`config.mk`:
```
export PLATFORM = ihp-sg13g2
export DESIGN_NAME = dbf_scan_ctrl_flat
export DESIGN_NICKNAME = d
export VERILOG_FILES = /design/src/rtl/dbf_scan_ctrl_pkg.sv /design/src/rtl/dbf_scan_ctrl_if.sv /design/src/rtl/dbf_win_cnt.sv /design/src/rtl/dbf_scan_ctrl.sv /design/src/flat_wrapper.sv
export SDC_FILE = /design/constraint.sdc
export NUM_CORES = 1
export LEC_CHECK = 0
export BUFFER_PORTS_ARGS = -buffer_cell sg13g2_buf_2
export CAP_MARGIN = 20
export CORE_MARGIN = 18
export CORE_UTILIZATION = 35
export CTS_BUF_LIST = sg13g2_buf_2
export DETAILED_ROUTE_END_ITERATION = 10
export GPL_TIMING_DRIVEN = 0
export PLACE_DENSITY = 0.56
export REMOVE_ABC_BUFFERS = 1
export SETUP_SLACK_MARGIN = 0.02
export SLEW_MARGIN = 20
export SYNTH_ARGS = -nofsm -noshare
export SYNTH_HDL_FRONTEND = slang
export SYNTH_SLANG_ARGS = --single-unit
```
`constraint.sdc`:
```
create_clock -name clk -period 2 [get_ports clk]
set_clock_uncertainty 0.15 [all_clocks]
set_input_delay 0.2 -clock clk [delete_from_list [all_inputs] [get_ports clk]]
set_output_delay 0.2 -clock clk [all_outputs]
set_load 0.01 [all_outputs]
```
`src/rtl/dbf_scan_ctrl_pkg.sv`:
```
`default_nettype none
// ============================================================================
// Module      : dbf_scan_ctrl_pkg
// Description : Shared state encoding and default widths for the DBF
//               per-frame scan sequencer.
// Revision    : 1.0 - initial release
// ============================================================================
package dbf_scan_ctrl_pkg;

  localparam int DBF_ADDR_WD   = 10;
  localparam int DBF_LINE_WD   = 8;
  localparam int DBF_TX_WD     = 8;
  localparam int DBF_RX_WD     = 14;
  localparam int DBF_GUARD_CYC = 4;

  typedef enum logic [2:0] {
    ST_IDLE  = 3'd0,
    ST_LOAD  = 3'd1,
    ST_TX    = 3'd2,
    ST_GUARD = 3'd3,
    ST_RX    = 3'd4,
    ST_NEXT  = 3'd5
  } dbf_state_e;

endpackage
`default_nettype wire

```
`src/rtl/dbf_scan_ctrl_if.sv`:
```
`default_nettype none
// ============================================================================
// Module      : dbf_scan_ctrl_if
// Description : Frame command, LUT stream and channel-array strobes of the
//               DBF scan sequencer. master = host/channel side,
//               slave = the sequencer itself.
// Revision    : 1.0 - initial release
// ============================================================================
interface dbf_scan_ctrl_if
  import dbf_scan_ctrl_pkg::*;
#(
  parameter int ADDR_WD = DBF_ADDR_WD,
  parameter int LINE_WD = DBF_LINE_WD,
  parameter int TX_WD   = DBF_TX_WD,
  parameter int RX_WD   = DBF_RX_WD
) ();

  logic               frame_go;
  logic               abort;
  logic [LINE_WD-1:0] num_lines;
  logic [ADDR_WD-1:0] lut_len;
  logic [TX_WD-1:0]   tx_cycles;
  logic [RX_WD-1:0]   rx_samples;
  logic               lut_wr_valid;
  logic               lut_wr_ready;
  logic [ADDR_WD-1:0] dbf_lut_addr;
  logic               dbf_lut_we;
  logic               tx_en;
  logic               start;
  logic [LINE_WD-1:0] line_idx;
  logic               busy;
  logic               frame_done;

  modport master (
    output frame_go, abort, num_lines, lut_len, tx_cycles, rx_samples,
           lut_wr_valid,
    input  lut_wr_ready, dbf_lut_addr, dbf_lut_we, tx_en, start, line_idx,
           busy, frame_done
  );

  modport slave (
    input  frame_go, abort, num_lines, lut_len, tx_cycles, rx_samples,
           lut_wr_valid,
    output lut_wr_ready, dbf_lut_addr, dbf_lut_we, tx_en, start, line_idx,
           busy, frame_done
  );

endinterface
`default_nettype wire

```
`src/rtl/dbf_win_cnt.sv`:
```
`default_nettype none
// ============================================================================
// Module      : dbf_win_cnt
// Description : Loadable window down-counter. A load of 0 is treated as 1 so
//               a window is never empty; done is high in the last cycle of
//               the window.
// Revision    : 1.0 - initial release
// ============================================================================
module dbf_win_cnt #(
  parameter int WD = 8
) (
  input  logic          clk,
  input  logic          rst_n,
  input  logic          load,
  input  logic [WD-1:0] load_val,
  input  logic          dec,
  output logic          done
);

  logic [WD-1:0] cnt_q;
  logic [WD-1:0] cnt_d;

  // Load takes priority over decrement; count parks at zero
  always_comb begin
    cnt_d = cnt_q;
    if (load) begin
      cnt_d = (load_val == '0) ? WD'(1) : load_val;
    end else if (dec && (cnt_q != '0)) begin
      cnt_d = cnt_q - WD'(1);
    end
  end

  // Counter register
  always_ff @(posedge clk or negedge rst_n) begin
    if (!rst_n) begin
      cnt_q <= '0;
    end else begin
      cnt_q <= cnt_d;
    end
  end

  assign done = (cnt_q == WD'(1));

endmodule
`default_nettype wire

```
`src/rtl/dbf_scan_ctrl.sv`:
```
`default_nettype none
// ============================================================================
// Module      : dbf_scan_ctrl
// Description : Per-frame DBF scan sequencer. Per line: load delay LUTs from
//               an upstream stream, hold the transmit window, optionally
//               wait a ring-down guard gap, then run the receive window.
//               Optional feature macro: DBF_GUARD_EN (inserts a GUARD_CYC
//               clock quiet gap between TX and RX).
// Revision    : 1.0 - initial release
// ============================================================================
module dbf_scan_ctrl
  import dbf_scan_ctrl_pkg::*;
#(
  parameter int ADDR_WD   = DBF_ADDR_WD,
  parameter int LINE_WD   = DBF_LINE_WD,
  parameter int TX_WD     = DBF_TX_WD,
  parameter int RX_WD     = DBF_RX_WD,
  parameter int GUARD_CYC = DBF_GUARD_CYC
) (
  input  logic           clk,
  input  logic           rst_n,
  dbf_scan_ctrl_if.slave bus
);

  dbf_state_e         state_q,      state_d;
  logic [LINE_WD-1:0] num_lines_q,  num_lines_d;
  logic [LINE_WD-1:0] line_idx_q,   line_idx_d;
  logic [ADDR_WD-1:0] lut_len_q,    lut_len_d;
  logic [ADDR_WD-1:0] load_cnt_q,   load_cnt_d;
  logic [ADDR_WD-1:0] addr_q,       addr_d;
  logic [TX_WD-1:0]   tx_len_q,     tx_len_d;
  logic [RX_WD-1:0]   rx_len_q,     rx_len_d;
  logic               load_last_q,  load_last_d;
  logic               we_q,         we_d;
  logic               ready_q,      ready_d;
  logic               tx_en_q,      tx_en_d;
  logic               start_q,      start_d;
  logic               busy_q,       busy_d;
  logic               frame_done_q, frame_done_d;

  logic tx_load, tx_done;
  logic rx_load, rx_done;

  // Windows are loaded on the edge that enters their state
  assign tx_load = (state_d == ST_TX) && (state_q != ST_TX);
  assign rx_load = (state_d == ST_RX) && (state_q != ST_RX);

  dbf_win_cnt #(.WD(TX_WD)) u_tx_win (
    .clk      (clk),
    .rst_n    (rst_n),
    .load     (tx_load),
    .load_val (tx_len_q),
    .dec      (state_q == ST_TX),
    .done     (tx_done)
  );

  dbf_win_cnt #(.WD(RX_WD)) u_rx_win (
    .clk      (clk),
    .rst_n    (rst_n),
    .load     (rx_load),
    .load_val (rx_len_q),
    .dec      (state_q == ST_RX),
    .done     (rx_done)
  );

`ifdef DBF_GUARD_EN
  localparam int GUARD_WD = (GUARD_CYC < 2) ? 1 : $clog2(GUARD_CYC + 1);

  logic guard_load, guard_done;

  assign guard_load = (state_d == ST_GUARD) && (state_q != ST_GUARD);

  dbf_win_cnt #(.WD(GUARD_WD)) u_guard_win (
    .clk      (clk),
    .rst_n    (rst_n),
    .load     (guard_load),
    .load_val (GUARD_WD'(GUARD_CYC)),
    .dec      (state_q == ST_GUARD),
    .done     (guard_done)
  );
`else
  logic [31:0] unused_guard_cyc;
  assign unused_guard_cyc = 32'(GUARD_CYC);
`endif

  // Next-state decode; every output is derived from the next state so it
  // lands in a register and lines up with the state it belongs to
  always_comb begin
    state_d      = state_q;
    num_lines_d  = num_lines_q;
    line_idx_d   = line_idx_q;
    lut_len_d    = lut_len_q;
    load_cnt_d   = load_cnt_q;
    load_last_d  = load_last_q;
    addr_d       = addr_q;
    tx_len_d     = tx_len_q;
    rx_len_d     = rx_len_q;
    we_d         = 1'b0;
    frame_done_d = 1'b0;

    if (bus.abort) begin
      // Abort beats a coincident frame_go; line_idx keeps the aborted line
      state_d = ST_IDLE;
    end else begin
      case (state_q)
        ST_IDLE: begin
          if (bus.frame_go) begin
            state_d     = ST_LOAD;
            num_lines_d = (bus.num_lines == '0) ? LINE_WD'(1) : bus.num_lines;
            lut_len_d   = bus.lut_len;
            tx_len_d    = bus.tx_cycles;
            rx_len_d    = bus.rx_samples;
            line_idx_d  = '0;
            addr_d      = '0;
            load_cnt_d  = '0;
            load_last_d = 1'b0;
          end
        end

        ST_LOAD: begin
          if (load_last_q) begin
            // Extra cycle lets the final write strobe finish inside LOAD
            state_d = ST_TX;
            addr_d  = '0;
          end else if (bus.lut_wr_valid && ready_q) begin
            we_d       = 1'b1;
            addr_d     = load_cnt_q;
            load_cnt_d = load_cnt_q + ADDR_WD'(1);
            if (load_cnt_q == lut_len_q) begin
              load_last_d = 1'b1;
            end
          end
        end

        ST_TX: begin
          addr_d = '0;
          if (tx_done) begin
`ifdef DBF_GUARD_EN
            state_d = ST_GUARD;
`else
            state_d = ST_RX;
`endif
          end
        end

`ifdef DBF_GUARD_EN
        ST_GUARD: begin
          if (guard_done) begin
            state_d = ST_RX;
          end
        end
`endif

        ST_RX: begin
          if (rx_done) begin
            state_d = ST_NEXT;
          end else if (addr_q < lut_len_q) begin
            // Read address walks the LUT and parks on the last entry
            addr_d = addr_q + ADDR_WD'(1);
          end
        end

        ST_NEXT: begin
          if (line_idx_q == (num_lines_q - LINE_WD'(1))) begin
            frame_done_d = 1'b1;
            state_d      = ST_IDLE;
          end else begin
            line_idx_d  = line_idx_q + LINE_WD'(1);
            state_d     = ST_LOAD;
            addr_d      = '0;
            load_cnt_d  = '0;
            load_last_d = 1'b0;
          end
        end

        default: begin
          state_d = ST_IDLE;
        end
      endcase
    end

    ready_d = (state_d == ST_LOAD) && !load_last_d;
    tx_en_d = (state_d == ST_TX);
    start_d = (state_d == ST_RX);
    busy_d  = (state_d != ST_IDLE);
  end

  // State, latched frame configuration and output registers
  always_ff @(posedge clk or negedge rst_n) begin
    if (!rst_n) begin
      state_q      <= ST_IDLE;
      num_lines_q  <= '0;
      line_idx_q   <= '0;
      lut_len_q    <= '0;
      load_cnt_q   <= '0;
      load_last_q  <= 1'b0;
      addr_q       <= '0;
      tx_len_q     <= '0;
      rx_len_q     <= '0;
      we_q         <= 1'b0;
      ready_q      <= 1'b0;
      tx_en_q      <= 1'b0;
      start_q      <= 1'b0;
      busy_q       <= 1'b0;
      frame_done_q <= 1'b0;
    end else begin
      state_q      <= state_d;
      num_lines_q  <= num_lines_d;
      line_idx_q   <= line_idx_d;
      lut_len_q    <= lut_len_d;
      load_cnt_q   <= load_cnt_d;
      load_last_q  <= load_last_d;
      addr_q       <= addr_d;
      tx_len_q     <= tx_len_d;
      rx_len_q     <= rx_len_d;
      we_q         <= we_d;
      ready_q      <= ready_d;
      tx_en_q      <= tx_en_d;
      start_q      <= start_d;
      busy_q       <= busy_d;
      frame_done_q <= frame_done_d;
    end
  end

  assign bus.lut_wr_ready = ready_q;
  assign bus.dbf_lut_addr = addr_q;
  assign bus.dbf_lut_we   = we_q;
  assign bus.tx_en        = tx_en_q;
  assign bus.start        = start_q;
  assign bus.line_idx     = line_idx_q;
  assign bus.busy         = busy_q;
  assign bus.frame_done   = frame_done_q;

endmodule
`default_nettype wire

```
`src/flat_wrapper.sv`:
```
// flat-port wrapper written by rule: the top's interface ports become plain ports
module dbf_scan_ctrl_flat import dbf_scan_ctrl_pkg::*;
#(
  parameter int ADDR_WD   = DBF_ADDR_WD,
  parameter int LINE_WD   = DBF_LINE_WD,
  parameter int TX_WD     = DBF_TX_WD,
  parameter int RX_WD     = DBF_RX_WD,
  parameter int GUARD_CYC = DBF_GUARD_CYC
)
  (clk, rst_n, bus_frame_go, bus_abort, bus_num_lines, bus_lut_len, bus_tx_cycles, bus_rx_samples, bus_lut_wr_valid, bus_lut_wr_ready, bus_dbf_lut_addr, bus_dbf_lut_we, bus_tx_en, bus_start, bus_line_idx, bus_busy, bus_frame_done);
  dbf_scan_ctrl_if #(.ADDR_WD(ADDR_WD), .LINE_WD(LINE_WD), .TX_WD(TX_WD), .RX_WD(RX_WD)) bus_i ();
  input  logic clk;
  input  logic rst_n;
  input wire logic [$bits(bus_i.frame_go)-1:0] bus_frame_go;
  input wire logic [$bits(bus_i.abort)-1:0] bus_abort;
  input wire logic [$bits(bus_i.num_lines)-1:0] bus_num_lines;
  input wire logic [$bits(bus_i.lut_len)-1:0] bus_lut_len;
  input wire logic [$bits(bus_i.tx_cycles)-1:0] bus_tx_cycles;
  input wire logic [$bits(bus_i.rx_samples)-1:0] bus_rx_samples;
  input wire logic [$bits(bus_i.lut_wr_valid)-1:0] bus_lut_wr_valid;
  output wire logic [$bits(bus_i.lut_wr_ready)-1:0] bus_lut_wr_ready;
  output wire logic [$bits(bus_i.dbf_lut_addr)-1:0] bus_dbf_lut_addr;
  output wire logic [$bits(bus_i.dbf_lut_we)-1:0] bus_dbf_lut_we;
  output wire logic [$bits(bus_i.tx_en)-1:0] bus_tx_en;
  output wire logic [$bits(bus_i.start)-1:0] bus_start;
  output wire logic [$bits(bus_i.line_idx)-1:0] bus_line_idx;
  output wire logic [$bits(bus_i.busy)-1:0] bus_busy;
  output wire logic [$bits(bus_i.frame_done)-1:0] bus_frame_done;
  assign bus_i.frame_go = bus_frame_go;
  assign bus_i.abort = bus_abort;
  assign bus_i.num_lines = bus_num_lines;
  assign bus_i.lut_len = bus_lut_len;
  assign bus_i.tx_cycles = bus_tx_cycles;
  assign bus_i.rx_samples = bus_rx_samples;
  assign bus_i.lut_wr_valid = bus_lut_wr_valid;
  assign bus_lut_wr_ready = bus_i.lut_wr_ready;
  assign bus_dbf_lut_addr = bus_i.dbf_lut_addr;
  assign bus_dbf_lut_we = bus_i.dbf_lut_we;
  assign bus_tx_en = bus_i.tx_en;
  assign bus_start = bus_i.start;
  assign bus_line_idx = bus_i.line_idx;
  assign bus_busy = bus_i.busy;
  assign bus_frame_done = bus_i.frame_done;
  dbf_scan_ctrl #(.ADDR_WD(ADDR_WD), .LINE_WD(LINE_WD), .TX_WD(TX_WD), .RX_WD(RX_WD), .GUARD_CYC(GUARD_CYC)) u_core (.clk(clk), .rst_n(rst_n), .bus(bus_i));
endmodule
```
Word level (Yosys, flattened, before mapping)
Index checks and enable logic that the tools add are counted.

storage, ports and cells
  bits in registers = 100
  input bits = 45
  logic and storage cells = 109
  output and inout bits = 24

operators by class
  add/subtract/negate cells = 6
  eq/ne operators = 20
  bitwise logic cells = 1
  mux-type cells = 41
  reductions and logical operators = 23
  $lt $le $gt $ge = 1

operators with widths
  cell                   count
  $mux 10                8
  $pmux 10 s5            1
  $mux 8                 6
  $mux 14                3
  $pmux 10 s3            1
  $add 10x1->10 const B  2
  $logic_not 8->1        2
  $pmux 8 s2             1
  $sub 8x1->8 const B    2
  $mux 3                 5
  $pmux 3 s5             1
  $eq 14x1->1 const B    1
  $logic_not 14->1       1
  $mux 1                 14
  $reduce_bool 14->1     1
  $sub 14x1->14 const B  1
  $eq 10x10->1           1
  $lt 10x10->1           1
  $eq 3x3->1 const B     3
  $add 8x1->8 const B    1
  $eq 8x1->1 const B     1
  $eq 8x8->1             1
  $ne 2x2->1 const B     4
  $reduce_bool 8->1      1
  other kinds (18)       29

Depth between registers and ports, before layout
Gate-level depths: netlist of run 1.

  depth after elaboration = 8
  mapped depth = 10
  gate-level depth less buffers = 7

Hierarchy
A second synthesis of run 1 with hierarchy kept.

second synthesis, totals
  cell total of the unflattened synthesis = 613
  area, all modules = 10292.2 um^2

by module, submodules not included
  module                          instances  area an instance (um^2)  cells each  sequential area each (um^2)
  dbf_scan_ctrl                   1          7745.2                   442         3772.1
  dbf_win_cnt at u_core.u_rx_win  1          1639.9                   110         685.8
  dbf_win_cnt at u_core.u_tx_win  1          907.1                    61          391.9

Worst setup path before layout of run 1
No wires, ideal clock.

  kind = register -> register
  from = register u_core.num_lines_q[2]
  to = register u_core.addr_q[4] (netlist: u_core.bus.dbf_lut_addr[4])
  arrival time = 1417 ps
  cell stages (with the launch flop) = 10
  path slack = 314 ps
  period minus slack after synthesis = 1686 ps
  setup time = 119 ps
  data required time = 1731 ps
  buffers on the path = 2
  path through = dfrbpq_1 -> buf_16 -> nor4_2 -> xnor2_1 -> a221oi_1 -> nor4_2 -> a221oi_1 -> buf_8 -> o21ai_1 -> a21o_1

on the way
  longest elaborated chain between the ends = 4

ends and longest elaborated chain
  what                        RTL line              source
  from (decl)                 dbf_scan_ctrl.sv:26   logic [LINE_WD-1:0] num_lines_q, num_lines_d;
  from (signal assigned)      dbf_scan_ctrl.sv:208  num_lines_q <= num_lines_d;
  $sub 8x1->8                 dbf_scan_ctrl.sv:164  if (line_idx_q == (num_lines_q - LINE_WD'(1))) begin
  $eq 8x8->1                  dbf_scan_ctrl.sv:164
  $ne 2x2->1 (no line)        n/a
  $reduce_and 7->1 (no line)  n/a
  to (signal assigned)        dbf_scan_ctrl.sv:213  addr_q <= addr_d;
  to (decl)                   dbf_scan_ctrl.sv:30   logic [ADDR_WD-1:0] addr_q, addr_d;

Every way passes these cells.
A chain may end at the register's enable or synchronous reset.

Final worst setup path of run 1
  from = register u_core.num_lines_q[2]
  to = register u_core.addr_q[5] (netlist: u_core.bus.dbf_lut_addr[5])

Same word-level chain as after synthesis.

==> results of run 1 <==
## layout make-up
type / count / share of cell area, %
flip-flops and latches: 99 / 41.26
inverters: 25 / 1.171
repair buffers: 179 / 15.76
multi-input cells: 430 / 39.89
clock inverters: 13 / 0.6009
clock buffers: 17 / 1.310
## registers in the layout, indices dropped and copies added, names as in the netlist
signal	flops
u_core.rx_len_q	14
u_core.num_lines_q	8
u_core.bus.frame_done	1
u_core.load_last_q	1
u_core.bus.dbf_lut_addr	10
u_core.u_tx_win.cnt_q	8
u_core.state_q	2
u_core.bus.start	1
u_core.bus.lut_wr_ready	1
u_core.bus.line_idx	8
u_core.lut_len_q	10
u_core.u_rx_win.cnt_q	14
u_core.tx_len_q	8
u_core.bus.tx_en	1
u_core.load_cnt_q	10
u_core.bus.dbf_lut_we	1
u_core.bus.busy	1
## per-stage QoR
step	cells	area (µm²)	hold slack, ns	util [%]
CTS	753	11630	0.02990	41.39
detailed placement	674	10620	0.1443	37.80
global route	763	11780	0.01852	41.90
floorplan	554	9627	0.1087	-
global placement	622	10240	0.1384	36.45
finish	763	11780	0.05067	41.90
## kinds of logic (layout without fill, tap and decap cells)
family,after synthesis,after routing,share of synthesized area (%)
mux,38,38,6.867
buf+inv,60,234,5.494
flops,99,99,48.30
simple gates,241,241,22.77
compound gates,116,116,11.51
xor+xnor,35,35,5.060
## power by group
part | internal [mW] | switching (mW)
clock network | 0.186 | 0.441
registers | 2.82 | 0.125
logic | 0.279 | 0.209
total | 3.28 | 0.775
## layout by cell type, fill, tap and decap left out, types with 18 or more instances in the layout
master,instances
a21oi_1,28
buf_1,51
buf_2,99
dfrbpq_1,94
dlygate4sd3_1,41
inv_1,37
mux2_1,38
nand2_1,44
nand2b_1,19
nor2_1,39
o21ai_1,57
xnor2_1,18
## routing by layer
| layer | track usage, % | up-vias | part of all wire, % | wire length [µm] |
|---|---|---|---|---|
| Metal1 | - | 2464 | - | - |
| Metal2 | 17.01 | 2112 | 54 | 11030 |
| Metal3 | 10.02 | 120 | 43 | 8652 |
| Metal4 | 0.01057 | 4 | 2.7 | 541 |
| Metal5 | 0 | - | 0.089 | 18 |
## worst max-delay path: cells and delay by family (launching register included)
| kind | cells | cell delay, ns |
|---|---|---|
| buffers and inverters | 4 | 0.42 |
| DFF | 1 | 0.23 |
| AOI/OAI and AO/OA | 2 | 0.24 |
| and+or+nand+nor | 5 | 0.74 |
## how the worst max path moves through the flow
stage	start	endpoint	slack (ns)	depth (start not counted)
after floorplan	u_core.state_q[2]$_DFF_PN0_	u_core.lut_len_q[0]$_DFFE_PN0P_	-0.45	4
after global placement	u_core.state_q[2]$_DFF_PN0_	u_core.tx_len_q[3]$_DFFE_PN0P_	-1.36	4
after detailed placement	u_core.state_q[2]$_DFF_PN0_	u_core.bus.dbf_lut_addr[4]$_DFFE_PN0P_	-0.29	12
after CTS	u_core.bus.tx_en$_DFF_PN0_	u_core.bus.dbf_lut_addr[5]$_DFFE_PN0P_	0.02	12
after global routing	u_core.state_q[0]$_DFF_PN0_	u_core.u_rx_win.cnt_q[7]$_DFFE_PN0P_	0.02	10
final	u_core.num_lines_q[2]$_DFFE_PN0P_	u_core.bus.dbf_lut_addr[5]$_DFFE_PN0P_	0.11	11
## repair_timing
item,4_1_cts,5_1_grt
hold buffers,41,0
hold endpoints to repair,41,0
endpoints found under the setup margin,44,39
setup buffers,10,12
resized for setup,14,16
pin swaps,5,7
==> results.tsv, run 1 <==
metric	value	unit
outcome	finished with violations	
failing checks	fanout limit	
Root Buffer	buf_2	
Seq/Total Area, Yosys	48.30	%
vias in the first global route	4804	
total gr overflow	0	
Seq cells post-synth	99	
Worst path slowest cell	dfrbpq_2	
Crit Path Max Fanout	5	
Fmax	529.6	MHz
wire per inst	26.53	µm
CP startpoint kind	register	
gpl congestion	0.4986	
pins over their fanout limit	1	
Pwr Density	344.7	nW/µm²
Synth area leader	dfrbpq_1	
number of buffers created by CTS	17	
Worst Setup End Kind	register	
Layout area overhead	17.28	%
CTS clk-pin slew, worst paths	0.08	ns
Filler cells	1772	
FF-to-FF End	u_core.bus.dbf_lut_addr[5]$_DFFE_PN0P_	
r2r worst-path depth	11	
largest net degree at the start of global routing	17	
share of layout cells above drive strength 1	17.96	%
relative slew slack	86.66	%
Via density	6.160	
final worst slack	0.1119	ns
Synth Warn #	1	
final setup TNS	0	ns
Antenna diodes	0	
syn avg cell area	17.05	µm²
# IOs	69	
Clock Latency Late Sink	0.38	ns
row cnt	44	
area of the multi-input gates	4697	µm²
Netlist cell types	37	
Clock Tree Buf Depth	2	
First-pass DRT Iterations	4	
Hold Crit Depth	5	
CTS tree	built	
worst r2r src	u_core.num_lines_q[2]$_DFFE_PN0P_	
Min-Delay Path Class	in -> reg	
TAP cells	0	
DRC	0	
reg-to-reg setup timing slack	0.11	ns
crit-path cells	nor4_2, buf_1, and4_1, nor3_2, nor4_2, a221oi_1, buf_2, buf_2, buf_1, nor2b_2, a21o_1	
max cap viols	0	
PortBufs	68	
largest stage delay on the critical path	0.23	ns
Area contributors post-synth	dfrbpq_1 48%, mux2_1 6.9%, o21ai_1 5.2%	
period utilization	94.41	%
drt total wl	20240	µm
hold path start	bus_abort	
Mapped Area	10040	µm²
RSZ-0062 raised after global routing	no	
Detail Route Antenna Nets	0	
share of the synthesized area in the top cell type	48.30	%
Die X	205.4	µm
critical path class	reg -> reg	
Slew Limit Fails	0	
Lkg Pwr	1072	nW
Primary FF master, synth	dfrbpq_1	
CORE AREA	28100	µm²
WHS Endpoint	u_core.load_last_q$_DFF_PN0_	
first-pass GRT wire length	31910	µm
DP Wirelength	15430	µm
chip height	205.4	µm
measured slew at the worst slew-check pin	0.3344	ns
vias post-DR	4700	
die area	42180	µm²
Iteration-0 DRC Markers	246	
Setup Viol. Count Final	0	
count leader, synth	dfrbpq_1	
dpl ws	-0.2937	ns
initial antenna violation count	0	
Synth top cells by count	99 x dfrbpq_1, 57 x o21ai_1, 45 x nand2_1	
H-tree depth	4	
GRT Util Overall	6.565	%
clock sinks	99	
Power, Total	4.059	mW
Max IR drop VDD	3224	µV
FF/Latch Area	4859	µm²
fin crit period	1.888	ns
Worst Path Required	2.11	ns
initial cell density of the core	35.73	%
Hold Vio Cnt, Final	0	
Layout Nets	797	
Critical Path AT	2.00	ns
Cells after Synth	589	
(Power assumes the default switching activity.)
==> inputs of run 2 (changes only) <==
Settings changed: ABC_AREA set to 1, RECOVER_POWER set to 50.
==> results.tsv, run 2 <==
metric	value	unit	change
CP startpoint kind	register		
Netlist cell types	32		-14%
Iteration-0 DRC Markers	245		-0.41%
share of layout cells above drive strength 1	19.09	%	+1.1 points
GR Metal4 Demand/Resource	0	%	-0.011 points
GRT Max-Usage Layer	Metal2		
drt total wl	20570	µm	+1.7%
Root Buffer	buf_2		
period utilization	95.13	%	+0.73 points
commonest non-fill, non-tap cell in the layout	nand2_1		
DP Cell Count	810		+20%
Finished Layout Cells	906		+19%
Cells after Synth	718		+22%
chip height	205.6	µm	+0.10%
first-pass GRT wire length	32050	µm	+0.43%
Post-DP Area	10780	µm²	+1.5%
DRC	0		unchanged
area of the multi-input gates	4521	µm²	-3.7%
Logic pwr share	15.9	%	+3.9 points
Clock Latency Late Sink	0.37	ns	about the same
largest stage delay on the critical path	0.22	ns	about the same
failing checks	fanout limit		
gpl congestion	0.4934		-1.0%
Worst Path Required	2.10	ns	about the same
# IOs	69		unchanged
Psw	960.0	µW	+24%
most frequent cells in the layout	133 x nand2_1, 117 x inv_1, 94 x dfrbpq_1, 87 x buf_2, 74 x o21ai_1		
GRT Util Overall	6.611	%	+0.046 points
Crit Path Max Fanout	6		+1
Synth area leader	dfrbpq_1		
Layout Nets	940		+18%
Seq/Total Area, Yosys	48.18	%	-0.12 points
CTS clk-pin slew, worst paths	0.09	ns	about the same
max cap viols	0		unchanged
initial cell density of the core	35.82	%	+0.090 points
Primary FF master, synth	dfrbpq_1		
vias post-DR	5048		+7.4%
Switching Fraction	21.42	%	+2.3 points
sequential power share	69.9	%	-2.6 points
Via density	5.572		-9.5%
Clock power frac	14.2	%	-1.3 points
total gr overflow	0		unchanged
Lkg Pwr	1041	nW	-2.8%
Power, Total	4.482	mW	+10%
Synth Warn #	1		unchanged
CTS tree	built		
Filler cells	1790		+1.0%
vias in the first global route	5117		+6.5%
critical path class	reg -> reg		
DP Wirelength	15730	µm	+2.0%
TAP cells	0		unchanged
Worst path slowest cell	dfrbpq_2		
die area	42270	µm²	+0.21%
Seq cells post-synth	99		unchanged
Worst Setup End Kind	register		
Metal3 Use GR	11.28	%	+1.3 points
outcome	finished with violations		
Antenna diodes	0		unchanged
largest net degree at the start of global routing	17		unchanged
RSZ-0062 raised after global routing	yes		
Critical Path AT	2.00	ns	about the same
Fmax	525.6	MHz	-0.77%
dpl ws	-0.4392	ns	-0.1455 ns
Setup Viol. Count Final	0		unchanged
relative slew slack	87.26	%	+0.60 points
Die X	205.6	µm	+0.10%
final worst slack	0.09730	ns	-0.01457 ns
crit-path most repeated cell	nand2_2		
syn avg cell area	14.02	µm²	-18%
PortBufs	68		unchanged
initial antenna violation count	0		unchanged
row cnt	44		unchanged
fin area	12260	µm²	+4.1%
fin crit period	1.903	ns	+0.01457 ns
Internal Power	3.521	mW	+7.2%
Clock Tree Buf Depth	2		unchanged
GRT Metal2 Usage	15.60	%	-1.4 points
Largest regs	u_core.rx_len_q x14, u_core.u_rx_win.cnt_q x14		
clock sinks	99		unchanged
count leader, synth	nand2_1		
share of the synthesized area in the top cell type	48.18	%	-0.12 points
pins over their fanout limit	1		unchanged
Max IR drop VDD	4408	µV	+37%
Layout area overhead	21.76	%	
Area contributors post-synth	dfrbpq_1 48%, nand2_1 10%, o21ai_1 6.7%		
Hold Vio Cnt, Final	0		unchanged
measured slew at the worst slew-check pin	0.3194	ns	-0.01501 ns
Mapped Area	10070	µm²	+0.25%
CP startpoint	u_core.num_lines_q[0]$_DFFE_PN0P_		
Slew Limit Fails	0		unchanged
First-pass DRT Iterations	4		unchanged
hold path start	bus_frame_go		
Detail Route Antenna Nets	0		unchanged
Pwr Density	365.7	nW/µm²	+6.1%
number of buffers created by CTS	17		unchanged
H-tree depth	4		unchanged
crit-path cells	nor2_2, nand3_1, buf_4, nor2_2, nand2_2, o21ai_1, nand2_1, nand2_2, nand2_2, nand2_2, nand2_2, nand2_2, nand3_1, buf_4, nor3_2, nor2b_2, nand2_1		
Synth top cells by count	145 x nand2_1, 107 x inv_1, 99 x dfrbpq_1		
CORE AREA	28100	µm²	unchanged
Min-Delay Path Class	in -> reg		
worst r2r src	u_core.num_lines_q[0]$_DFFE_PN0P_		
wire per inst	22.71	µm	-14%
FF/Latch Area	4859	µm²	unchanged
run 2: timing repair:
| item | CTS | global route |
|---|---|---|
| cloned | 0 | 0 |
| gates resized for setup | 19 | 63 |
| endpoints found under the hold margin | 47 | 0 |
| pin swaps | 4 | 16 |
| endpoints found under the setup margin | 35 | 53 |
| hold buffers | 44 | 0 |
| setup buffers | 5 | 17 |
run 2: worst paths after layout:
kind                                                   endpoint  slack (ns)  depth (start not counted)
max                        u_core.u_rx_win.cnt_q[7]$_DFFE_PN0P_         0.1                         17
min                                u_core.load_last_q$_DFF_PN0_         0.1                          7
max reg2reg                u_core.u_rx_win.cnt_q[7]$_DFFE_PN0P_         0.1                         17
min reg2reg                u_core.u_rx_win.cnt_q[5]$_DFFE_PN0P_        0.16                          2
max in group asynchronous      u_core.load_cnt_q[1]$_DFFE_PN0P_        0.90                          5
min in group asynchronous       u_core.lut_len_q[6]$_DFFE_PN0P_        0.20                          3
run 2: stage by stage:
step                util, %  setup TNS [ns]  hold slack [ns]
floorplan                 -          -27.61           0.1059
global placement      37.05          -98.36           0.1357
detailed placement    38.37          -7.638           0.1355
CTS                   42.14               0          0.04634
global route          43.61         -0.1290          0.04331
finish                43.61               0          0.09684
run 2: power by group through the flow:
stage | combinational (mW) | clock [mW] | sequential [mW]
final | 0.711 | 0.637 | 3.13
after global routing | 0.804 | 0.746 | 3.15
after CTS | 0.679 | 0.677 | 3.13
after detailed placement | 0.610 | 0 | 3.19
after global placement | 0.595 | 0 | 3.20
after floorplan | 0.421 | 0 | 3.16
run 2: logic make-up (layout without fill, tap and decap cells):
family	Yosys count	in the layout	share of synthesized area [%]
buffers and inverters	136	324	8.616
XOR/XNOR	14	14	2.019
AND/OR/NAND/NOR	350	350	29.36
AO/OA/AOI/OAI	112	112	10.56
multiplexers	7	7	1.262
flip-flops	99	99	48.18
run 2: area by class of cell:
cell class,count,area share (%)
inverter,109,4.974
timing repair buffer,185,16.65
multi-input combinational,483,36.89
clock inverter,13,0.5773
sequential,99,39.64
clock buffer,17,1.258
run 2: per-layer routing:
layer / routed length [µm] / part of all wire, %
Metal2: 10780 / 52
Metal3: 9543 / 46
Metal4: 229 / 1.1
Metal5: 20 / 0.097
run 2: worst max-delay path: cells and delay by family (launching register included):
| family | cells | cell delay, ns |
|---|---|---|
| compound gates | 1 | 0.10 |
| flops | 1 | 0.22 |
| simple gates | 14 | 1.04 |
| buf+inv | 2 | 0.27 |
==> inputs of run 3 (changes only) <==
Settings changed: PLACE_DENSITY 0.56 to 0.58.
Clock period 2 ns to 1.7 ns, I/O delays scaled along.
==> results.tsv, run 3 (synthesized netlist as in run 2, its figures left out) <==
metric	value	unit	change
period utilization	111.1	%	+16 points
share of layout cells above drive strength 1	25.27	%	+6.2 points
Max IR drop VDD	12170	µV	+180%
PortBufs	68		unchanged
crit-path cells	nor2_2, buf_1, nand2_1, nand2_1, nand2_1, nand2_1, nand2_1, nor2_2, nand2_2, nor2_2, nand3_1, nand2b_1, nor2_2, buf_8, buf_16, nand2_2, inv_4, buf_1, a21oi_2, nor3_2		
measured slew at the worst slew-check pin	0.2664	ns	-0.05303 ns
initial antenna violation count	0		unchanged
Logic pwr share	16.9	%	+1.0 points
Clock Latency Late Sink	0.37	ns	about the same
Finished Layout Cells	942		+4.0%
critical path class	reg -> reg		
RSZ-0062 raised after global routing	yes		
worst r2r src	u_core.num_lines_q[1]$_DFFE_PN0P_		
most frequent cells in the layout	120 x nand2_1, 115 x inv_1, 101 x buf_2, 89 x dfrbpq_1, 74 x o21ai_1		
First-pass DRT Iterations	5		+1
vias post-DR	5274		+4.5%
r2r worst-path depth	20		+3
relative slew slack	89.38	%	+2.1 points
CTS clk-pin slew, worst paths	0.09	ns	about the same
Layout Nets	976		+3.8%
Crit Path Max Fanout	4		-2
DP Wirelength	15890	µm	+0.97%
Slew Limit Fails	0		unchanged
Worst path slowest cell	dfrbpq_2		
fin crit period	1.888	ns	-0.01468 ns
number of buffers created by CTS	17		unchanged
Setup Viol. Count Final	45		+45
Clock power frac	14.1	%	about the same
die area	42270	µm²	unchanged
Critical Path AT	2.00	ns	about the same
crit-path most repeated cell	nand2_1		
Psw	1.169	mW	+22%
DRC	0		unchanged
commonest non-fill, non-tap cell in the layout	nand2_1		
dpl ws	-0.7735	ns	-0.3343 ns
Internal Power	4.184	mW	+19%
total gr overflow	0		unchanged
failing checks	fanout limit, setup timing		
CP startpoint	u_core.num_lines_q[1]$_DFFE_PN0P_		
Largest regs	u_core.rx_len_q x14, u_core.u_rx_win.cnt_q x14		
CP Depth	20		+3
Min-Delay Path Class	in -> reg		
wire per inst	22.83	µm	+0.52%
Iteration-0 DRC Markers	258		+5.3%
CTS tree	built		
H-tree depth	4		unchanged
Layout area overhead	28.10	%	
vias in the first global route	5367		+4.9%
row cnt	44		unchanged
critical path endpoint	u_core.bus.line_idx[6]$_DFFE_PN0P_		
Clock Tree Buf Depth	2		unchanged
sequential power share	69.0	%	-0.9 points
Pwr Density	415.2	nW/µm²	+14%
initial cell density of the core	35.82	%	unchanged
fin area	12890	µm²	+5.2%
gpl congestion	0.4836		-2.0%
FF-to-FF End	u_core.bus.line_idx[6]$_DFFE_PN0P_		
CORE AREA	28100	µm²	unchanged
# IOs	69		unchanged
Antenna diodes	0		unchanged
Hold Vio Cnt, Final	0		unchanged
Die X	205.6	µm	unchanged
Fmax	529.7	MHz	+0.78%
Critical path buffers and inverters	5		+3
clock sinks	99		unchanged
outcome	finished with violations		
DP Cell Count	812		+0.25%
Worst Setup End Kind	register		
max cap viols	0		unchanged
drt total wl	21500	µm	+4.5%
first-pass GRT wire length	34040	µm	+6.2%
Via density	5.599		+0.48%
chip height	205.6	µm	unchanged
Post-DP Area	10800	µm²	+0.13%
Root Buffer	buf_2		
Worst Path Required	1.81	ns	-0.29 ns
largest stage delay on the critical path	0.22	ns	about the same
Detail Route Antenna Nets	0		unchanged
CP startpoint kind	register		
largest net degree at the start of global routing	17		unchanged
TAP cells	0		unchanged
reg-to-reg setup timing slack	-0.19	ns	-0.29 ns
GRT Util Overall	6.967	%	+0.36 points
delay-heaviest family, CP	simple AND/OR/NAND/NOR gates		
Switching Fraction	21.84	%	+0.42 points
pins over their fanout limit	1		unchanged
final worst slack	-0.1880	ns	-0.2853 ns
Lkg Pwr	1021	nW	-2.0%
## run 3: cell count changes in the layout (fill, tap and decap cells not counted), moves of 8 or more
cell	before	now
buf_2	87	101
nand2_1	133	120
nand2_2	22	35
buf_1	59	71
nor3_1	18	10
nor3_2	15	23
## run 3: metrics by stage
stage                     total power, mW  hold WS [ns]  utilization, %  setup TNS [ns]
after floorplan                     4.212       0.07585               -          -48.96
after global placement              4.452        0.1393           37.05         -136.85
after detailed placement            4.474        0.1426           38.42          -27.55
after CTS                           5.357       0.09567           45.17          -1.743
after global routing                5.611       0.02148           45.89          -12.99
final                               5.354       0.06988           45.89          -4.761
## run 3: timing repair
action | 4_1_cts | 5_1_grt
endpoints found under the setup margin | 73 | 65
hold endpoints to repair | 47 | 0
pin swaps | 26 | 16
gates resized for setup | 118 | 36
hold buffers | 43 | 0
setup buffers | 52 | 11
## run 3: worst min path at each step
stage	depth (start not counted)	from	to	slack, ns
finish	7	bus_frame_go	u_core.rx_len_q[4]$_DFFE_PN0P_	0.07
global placement	2	u_core.u_rx_win.cnt_q[5]$_DFFE_PN0P_	u_core.u_rx_win.cnt_q[5]$_DFFE_PN0P_	0.14
detailed placement	2	u_core.bus.dbf_lut_addr[9]$_DFFE_PN0P_	u_core.bus.dbf_lut_addr[9]$_DFFE_PN0P_	0.14
global route	7	bus_frame_go	u_core.rx_len_q[4]$_DFFE_PN0P_	0.02
CTS	7	bus_frame_go	u_core.rx_len_q[4]$_DFFE_PN0P_	0.1
floorplan	1	bus_abort	u_core.bus.frame_done$_DFF_PN0_	0.08
## run 3: worst min-delay path, cell delays in order
cell and delay [ns]:
buf_2 0.06, nand2_2 0.04, nor2_1 0.04, buf_4 0.08, buf_4 0.09, nand2_1 0.04, o21ai_1 0.04
## run 3: layout make-up
cell class              instances  area [µm²]
flip-flops and latches         99        4868
clock buffers                  17       154.2
fillers                      1734       15210
inverters                     109       635.0
multi-input cells             483        4692
repair buffers                221        2475
clock inverters                13       70.76
## run 3: power groups by stage
stage | combinational, mW | clock [mW] | sequential (mW)
5_1_grt | 1.02 | 0.879 | 3.71
3_5_place_dp | 0.718 | 0 | 3.76
2_1_floorplan | 0.495 | 0 | 3.72
4_1_cts | 0.886 | 0.782 | 3.69
3_3_place_gp | 0.688 | 0 | 3.76
6_report | 0.904 | 0.757 | 3.69
## run 3: layer usage
| metal | wire (µm) | track usage (%) | up-vias |
|---|---|---|---|
| Metal5 | 0 | 0 | - |
| Metal4 | 732 | 0.08433 | 0 |
| Metal3 | 9195 | 10.65 | 126 |
| Metal2 | 11580 | 17.95 | 2298 |
| Metal1 | - | - | 2850 |
